<file path="src/rtl/reg_file.sv">
// Register file with two combinational read ports, one write port and a
// per-register pending scoreboard. Optional same-cycle write bypass: REGFILE_BYPASS_EN.
module reg_file #(
  parameter int unsigned WIDTH  = 32,
  parameter int unsigned ADDR_W = 5
) (
  input  logic                     clk,
  input  logic                     rst,
  input  logic [ADDR_W-1:0]        rs1_addr,
  input  logic [ADDR_W-1:0]        rs2_addr,
  output logic signed [WIDTH-1:0]  bus_a,
  output logic signed [WIDTH-1:0]  bus_b,
  input  logic                     reg_write,
  input  logic [ADDR_W-1:0]        rd_addr,
  input  logic [WIDTH-1:0]         wr_data,
  input  logic                     rsv_valid,
  input  logic [ADDR_W-1:0]        rsv_addr,
  output logic                     stall
);

  localparam int unsigned DEPTH = 2 ** ADDR_W;

  logic [WIDTH-1:0] regs [DEPTH];
  logic [DEPTH-1:0] pending;

  logic             wr_en;
  logic             rsv_en;
  logic [WIDTH-1:0] rd_a;
  logic [WIDTH-1:0] rd_b;
  logic             pend_a;
  logic             pend_b;

  assign wr_en  = reg_write && (rd_addr != '0);
  assign rsv_en = rsv_valid && (rsv_addr != '0);

  // Array and scoreboard update; the reservation is applied last so it wins a collision.
  always_ff @(posedge clk) begin
    if (rst) begin
      for (int unsigned i = 0; i < DEPTH; i++) begin
        regs[i] <= '0;
      end
      pending <= '0;
    end else begin
      if (wr_en) begin
        regs[rd_addr]    <= wr_data;
        pending[rd_addr] <= 1'b0;
      end
      if (rsv_en) begin
        pending[rsv_addr] <= 1'b1;
      end
    end
  end

  // Read ports and stall; x0 is forced to zero and never pending.
  always_comb begin
    rd_a   = regs[rs1_addr];
    rd_b   = regs[rs2_addr];
    pend_a = pending[rs1_addr];
    pend_b = pending[rs2_addr];
    if (rs1_addr == '0) begin
      rd_a   = '0;
      pend_a = 1'b0;
    end
    if (rs2_addr == '0) begin
      rd_b   = '0;
      pend_b = 1'b0;
    end
`ifdef REGFILE_BYPASS_EN
    // A source matching this cycle's write sees the new data and is no longer waiting.
    if (wr_en && (rs1_addr == rd_addr)) begin
      rd_a   = wr_data;
      pend_a = 1'b0;
    end
    if (wr_en && (rs2_addr == rd_addr)) begin
      rd_b   = wr_data;
      pend_b = 1'b0;
    end
`endif
  end

  assign bus_a = rd_a;
  assign bus_b = rd_b;
  assign stall = pend_a | pend_b;

endmodule

</file>
<file path="config.mk">
export PLATFORM = ihp-sg13g2
export DESIGN_NAME = reg_file
export DESIGN_NICKNAME = d
export VERILOG_FILES = /design/src/rtl/reg_file.sv
export SDC_FILE = /design/constraint.sdc
export NUM_CORES = 2
export LEC_CHECK = 0
export ABC_AREA = 1
export BUFFER_PORTS_ARGS = -buffer_cell sg13g2_buf_4
export CORE_MARGIN = 20
export CORE_UTILIZATION = 45
export DETAILED_ROUTE_END_ITERATION = 10
export PLACE_DENSITY = 0.62
export SLEW_MARGIN = 20
export SYNTH_ARGS = -nofsm -noshare
export SYNTH_HDL_FRONTEND = slang
export SYNTH_SLANG_ARGS = --single-unit
</file>
<file path="constraint.sdc">
create_clock -name clk -period 1.8 [get_ports clk]
set_input_delay 0.36 -clock clk [delete_from_list [all_inputs] [get_ports clk]]
set_output_delay 0.36 -clock clk [all_outputs]
set_load 0.005 [all_outputs]
</file>
Yosys cells after proc, flatten, opt, wreduce, memory -nomap -nowiden
Memory sizes are Yosys's and may differ from the RTL's.
Cells that the tools add are included.
{ "word_totals": {"n_memories": 1, "mem_bits_rw": 1024, "word_cells": 44, "register_bits": 32, "output_inout_bits": 65, "in_bits": 56} }
{ "classes": {"n_lt_le_gt_ge": 6, "n_reduce_logical": 9, "bitwise_logic": 4, "muxes": 23} }
{ "memory_table": {"columns": ["name", "words", "word_bits", "rd", "rd_clocked_by_memory_dff", "write_ports", "line_no", "source"], "rows": [
  ["regs", 32, 32, 2, 0, 32, "23", "logic [WIDTH-1:0] regs [DEPTH];"]
]} }
{ "op_table": {"columns": ["op", "count"], "rows": [
  ["32-bit two-way mux", 6],
  ["32-bit bitwise AND", 1],
  ["32-bit inverter", 1],
  ["32-bit OR", 1],
  ["32-bit OR reduction", 1],
  ["5-bit by 6-bit < comparator with 1-bit output, second input constant", 4],
  ["1-bit two-way mux", 12],
  ["1-bit binary-select mux with 5-bit select", 2],
  ["1-bit demux with 5-bit select", 2],
  ["5-bit by 1-bit greater-or-equal comparator with 1-bit output, second input constant", 2],
  ["5-bit zero test", 2],
  ["5-bit nonzero test", 2],
  ["5-bit two-way mux", 1],
  ["1-bit logical AND", 4],
  ["1-bit OR", 1]
]} }

Depth between registers and ports, before layout
{ "logic_depth": {"depth_word": 10, "mapped_depth": 13, "ltp_nobuf": 10} }

Least setup slack after synthesis
OpenSTA, ideal clock, no wires.
{ "synth_timing": {"kind": "input to output", "startpoint": "input port rs1_addr[0]", "endpoint": "output port bus_a[28]", "t_required_ps": 1440, "n_path_buf": 6, "t_arrival_ps": 1226, "cell_stages": 12, "path_slack_ps": 214, "path_cell_list": "buf_4 > inv_1 > buf_4 > nor2_1 > buf_4 > buf_8 > buf_8 > buf_4 > a22oi_1 > nand3_1 > a22oi_1 > nand2_1"} }
{ "synth_between": {"elab_chain_cells": 2, "word_cells_on_any_way": 3, "classes_between": "mux (1); reduce/logical (1); memory (1)"} }
{ "synth_rtl": {"columns": ["element", "line_no", "source"], "rows": [
  ["start, declared", "9", "input logic [ADDR_W-1:0] rs1_addr,"],
  ["memory read 32 x 32 bit / 5-bit zero test (equally long branches)", null, null],
  ["32-bit two-way mux *", "60", "if (rs1_addr == '0) begin"],
  ["end, declared", "11", "output logic signed [WIDTH-1:0] bus_a,"]
]} }
Every way passes the cells marked *; elsewhere a longest branch is shown, timed or not.

Worst setup path after layout
{ "layout_timing": {"startpoint": "input port rs2_addr[2]", "endpoint": "output port bus_b[24]"} }
{ "layout_between": {"elab_chain_cells": 2, "word_cells_on_any_way": 3, "classes_between": "mux (1); reduce/logical (1); memory (1)"} }
{ "layout_rtl": {"columns": ["element", "line_no", "source"], "rows": [
  ["start, declared", "10", "input logic [ADDR_W-1:0] rs2_addr,"],
  ["memory read 32 x 32 bit / 5-bit zero test (equally long branches)", null, null],
  ["32-bit two-way mux *", "64", "if (rs2_addr == '0) begin"],
  ["end, declared", "12", "output logic signed [WIDTH-1:0] bus_b,"]
]} }
Marks and branches as above.

==> impl_metrics.yaml <==
sta:
  fmax_ghz: 0.500
  fin_crit_sh: 1.11
  tightest_slew_ns: 0.488
  report.final.slew_viol_count: 0
  postLayoutSetupSlackWorst_ns: -0.201
  rsz0062_at_grt: "true"
  period_minus_slack_ns: 2.00
  finalHoldViolCount: 0
  fin_worst_skew_ns: 0
  setup_viol: 63
  hold_ws_ns: 0.115
  tns_ns: -6.54
  drv_fanout: 1
  max_slew_margin: 0.805
logic_synthesis:
  syn_area_sq_um: 112000
  syn_inst: 8022
  synth_comb_area_leader: "compound AO/OA/AOI/OAI gates"
  synthXorXnorAreaFrac: 0
  muxShareOfSynthArea: 0
  ys_types: 32
  ys_seq_area_frac: 0.449
  postSynthAreaPerCell_sq_um: 13.9
  yosysWarnings: 1
  synth_seq_cells: 1023
  synth_compound_area_frac: 0.220
  synth-simple-area-share: 0.182
critical_path:
  critPathLaunchType: "input port"
  cp-endpoint: "bus_b[24]"
  worstPathArrival_ns: 1.64
  timing.rr.end: "regs[28][4]$_SDFFCE_PN0P_"
  r2r_start: "regs[28][4]$_SDFFCE_PN0P_"
  crit_path_start: "rs2_addr[2]"
  worstRegToRegCells: 3
  worstPathRequired_ns: 1.44
  endpoint_kind: "output port"
  crit_type: "input port to output port"
  r2r_setup_slack_ns: 1.22
  critPathMaxFanout: 3
power:
  power.clock.fraction: 0.370
  power.switching_mw: 11.5
  seq_power_share: 0.523
  ir_drop_v: 0.0199
  power_mw: 59.5
  p_per_area_nw_per_um2: 410
  intPower_mw: 48.0
  p_leak_nw: 7310
  power_frac_comb: 0.108
  switching_share: 0.193
clocking:
  cts_tree: "done"
  clk_latency_ns: 0.42
  clockBufferDepth: 4
  cts_root_buf: "buf_16"
  cts_buffers: 177
  clock-sinks: 1023
  cts-htree-levels: 5
  cts.clk_slew.worst_paths_ns: 0.02
run_status:
  violations: "fanout limit, setup timing"
  outcome: "complete, but fails checks"
placement:
  gp_congestion: 0.558
  port_buffers: 120
  dpl.hpwl_microns: 302000
  place_inst: 9817
floorplanning:
  rows: 130
  initial_core_util: 0.456
  dieHeight_microns: 538
  n_tap_cell: 0
  die_area_sq_um: 289000
  die_w_microns: 538
  core_sq_um: 244000
  io_pins: 121
drt:
  vias_per_cell: 6.56
  vias: 66200
  ant_nets: 0
  drt_iter0_drc: 6673
  routed_wl_microns: 399000
  drcViolationCount: 0
  dr.pass1.iters: 5
  wl_per_cell_microns: 39.5
cells_and_area:
  final_cell_mix: "o21ai_1 (1,676), nand2_1 (1,540), tiehi (1,023), dfrbpq_1 (1,011), inv_1 (967)"
  final_common_cell: "o21ai_1"
  areaGrowthSynthToFinish_pct: 30.1
  utilization: 0.594
  diodes: 0
  drive_gt1_frac: 0.175
  finalNetCount: 10200
  instances_no_fill: 10100
global_route:
  globalRouteTotalUtil: 0.172
  overflow: 0
  grt_max_degree: 17
  grt_pass1_vias: 61200
  antenna_found_initial: 3
  grt_pass1_wl_microns: 545000
min_path:
  holdCritPathClass: "input port to flip-flop"
flow_run:
  drv_cap: 0
## per-stage QoR
step	setup WS [ns]	instance area [sq um]
2_1_floorplan	0.214	119000
3_3_place_gp	-0.621	128000
3_5_place_dp	-0.810	128000
4_1_cts	-0.216	143000
5_1_grt	-0.276	145000
6_report	-0.201	145000
## cells by family after synthesis
group,Yosys count
buffers and inverters,1771
and+or+nand+nor,2569
DFF,1023
other,1
AOI/OAI and AO/OA,2658
## power groups by stage
stage,clock network (mW),registers (mW),logic (mW)
floorplan,0,31.3,2.65
global placement,0,31.3,5.18
detailed placement,0,31.3,5.21
CTS,21.8,31.1,5.94
global route,22.7,31.1,6.72
finish,22.0,31.1,6.41
## flip-flops by register name, summed over array words and instances, names as in the netlist
signal	flops
regs	992
pending	31
## final cells by class
| class | count | area [sq um] |
|---|---|---|
| inverter | 1018 | 5770 |
| timing repair buffer | 1630 | 27400 |
| fill | 13100 | 99300 |
| clock inverter | 1 | 5.44 |
| clock buffer | 177 | 8030 |
| sequential | 1023 | 50100 |
| tie | 1023 | 7420 |
| multi-input combinational | 5227 | 46300 |
## cell usage after synthesis
master | instances | area share
nand3b_1 | 9 | 0.0010
inv_1 | 1005 | 0.049
nand4_1 | 11 | 0.0011
a21oi_2 | 1 | 0.00013
nor3_1 | 34 | 0.0028
inv_2 | 9 | 0.00059
buf_16 | 55 | 0.022
buf_1 | 101 | 0.0066
dfrbpq_1 | 1023 | 0.45
and3_1 | 4 | 0.00046
nand2_1 | 1626 | 0.11
a221oi_1 | 14 | 0.0018
a21oi_1 | 763 | 0.062
inv_8 | 1 | 0.00016
nor3_2 | 10 | 0.0015
nor2_2 | 8 | 0.00078
nand3_1 | 493 | 0.040
tiehi | 1 | 0.000065
nor2b_1 | 70 | 0.0057
buf_4 | 179 | 0.023
or2_1 | 1 | 0.000081
buf_2 | 324 | 0.026
a21o_1 | 9 | 0.0010
nor2_1 | 199 | 0.013
buf_8 | 94 | 0.020
nand2_2 | 54 | 0.0053
and2_1 | 21 | 0.0017
o21ai_1 | 1676 | 0.14
inv_4 | 3 | 0.00029
nand2b_1 | 26 | 0.0021
nor2b_2 | 3 | 0.00034
a22oi_1 | 195 | 0.019
## critical path: stages
cell	delay, ns
buf_16	0.06
nor2_2	0.11
nand2_2	0.08
buf_8	0.09
nor2_2	0.08
buf_8	0.10
inv_8	0.04
buf_16	0.07
o21ai_1	0.09
nor2_1	0.07
nand2_1	0.06
nor2b_2	0.23
buf_8	0.13
buf_8	0.07
## how the worst min path moves through the flow
stage / from / end / slack (ns) / cells past startpoint
3_3_place_gp: regs[12][6]$_SDFFCE_PN0P_ / regs[12][6]$_SDFFCE_PN0P_ / 0.28 / 2
2_1_floorplan: regs[12][25]$_SDFFCE_PN0P_ / regs[12][25]$_SDFFCE_PN0P_ / 0.27 / 2
3_5_place_dp: regs[1][1]$_SDFFCE_PN0P_ / regs[1][1]$_SDFFCE_PN0P_ / 0.28 / 2
4_1_cts: wr_data[3] / regs[31][3]$_SDFFCE_PN0P_ / 0.004 / 3
5_1_grt: wr_data[15] / regs[25][15]$_SDFFCE_PN0P_ / 0.01 / 3
6_report: wr_data[15] / regs[25][15]$_SDFFCE_PN0P_ / 0.12 / 3
## metal layers
layer,GRT usage,share of wire,routed length (microns)
Metal4,0.0200,0.10,41600
Metal3,0.296,0.47,187000
Metal2,0.377,0.42,167000
Metal5,0.00179,0.0076,3020
## timing repair
| action | 4_1_cts | 5_1_grt |
|---|---|---|
| endpoints found under the setup margin | 65 | 65 |
| hold endpoints to repair | 12 | 0 |
| hold buffers | 4 | 0 |
| resized for setup | 737 | 283 |
| gates cloned | 0 | 0 |
| pin swaps | 193 | 181 |
| setup buffers | 93 | 41 |
No activity file was read; power rests on OpenSTA's default activity.
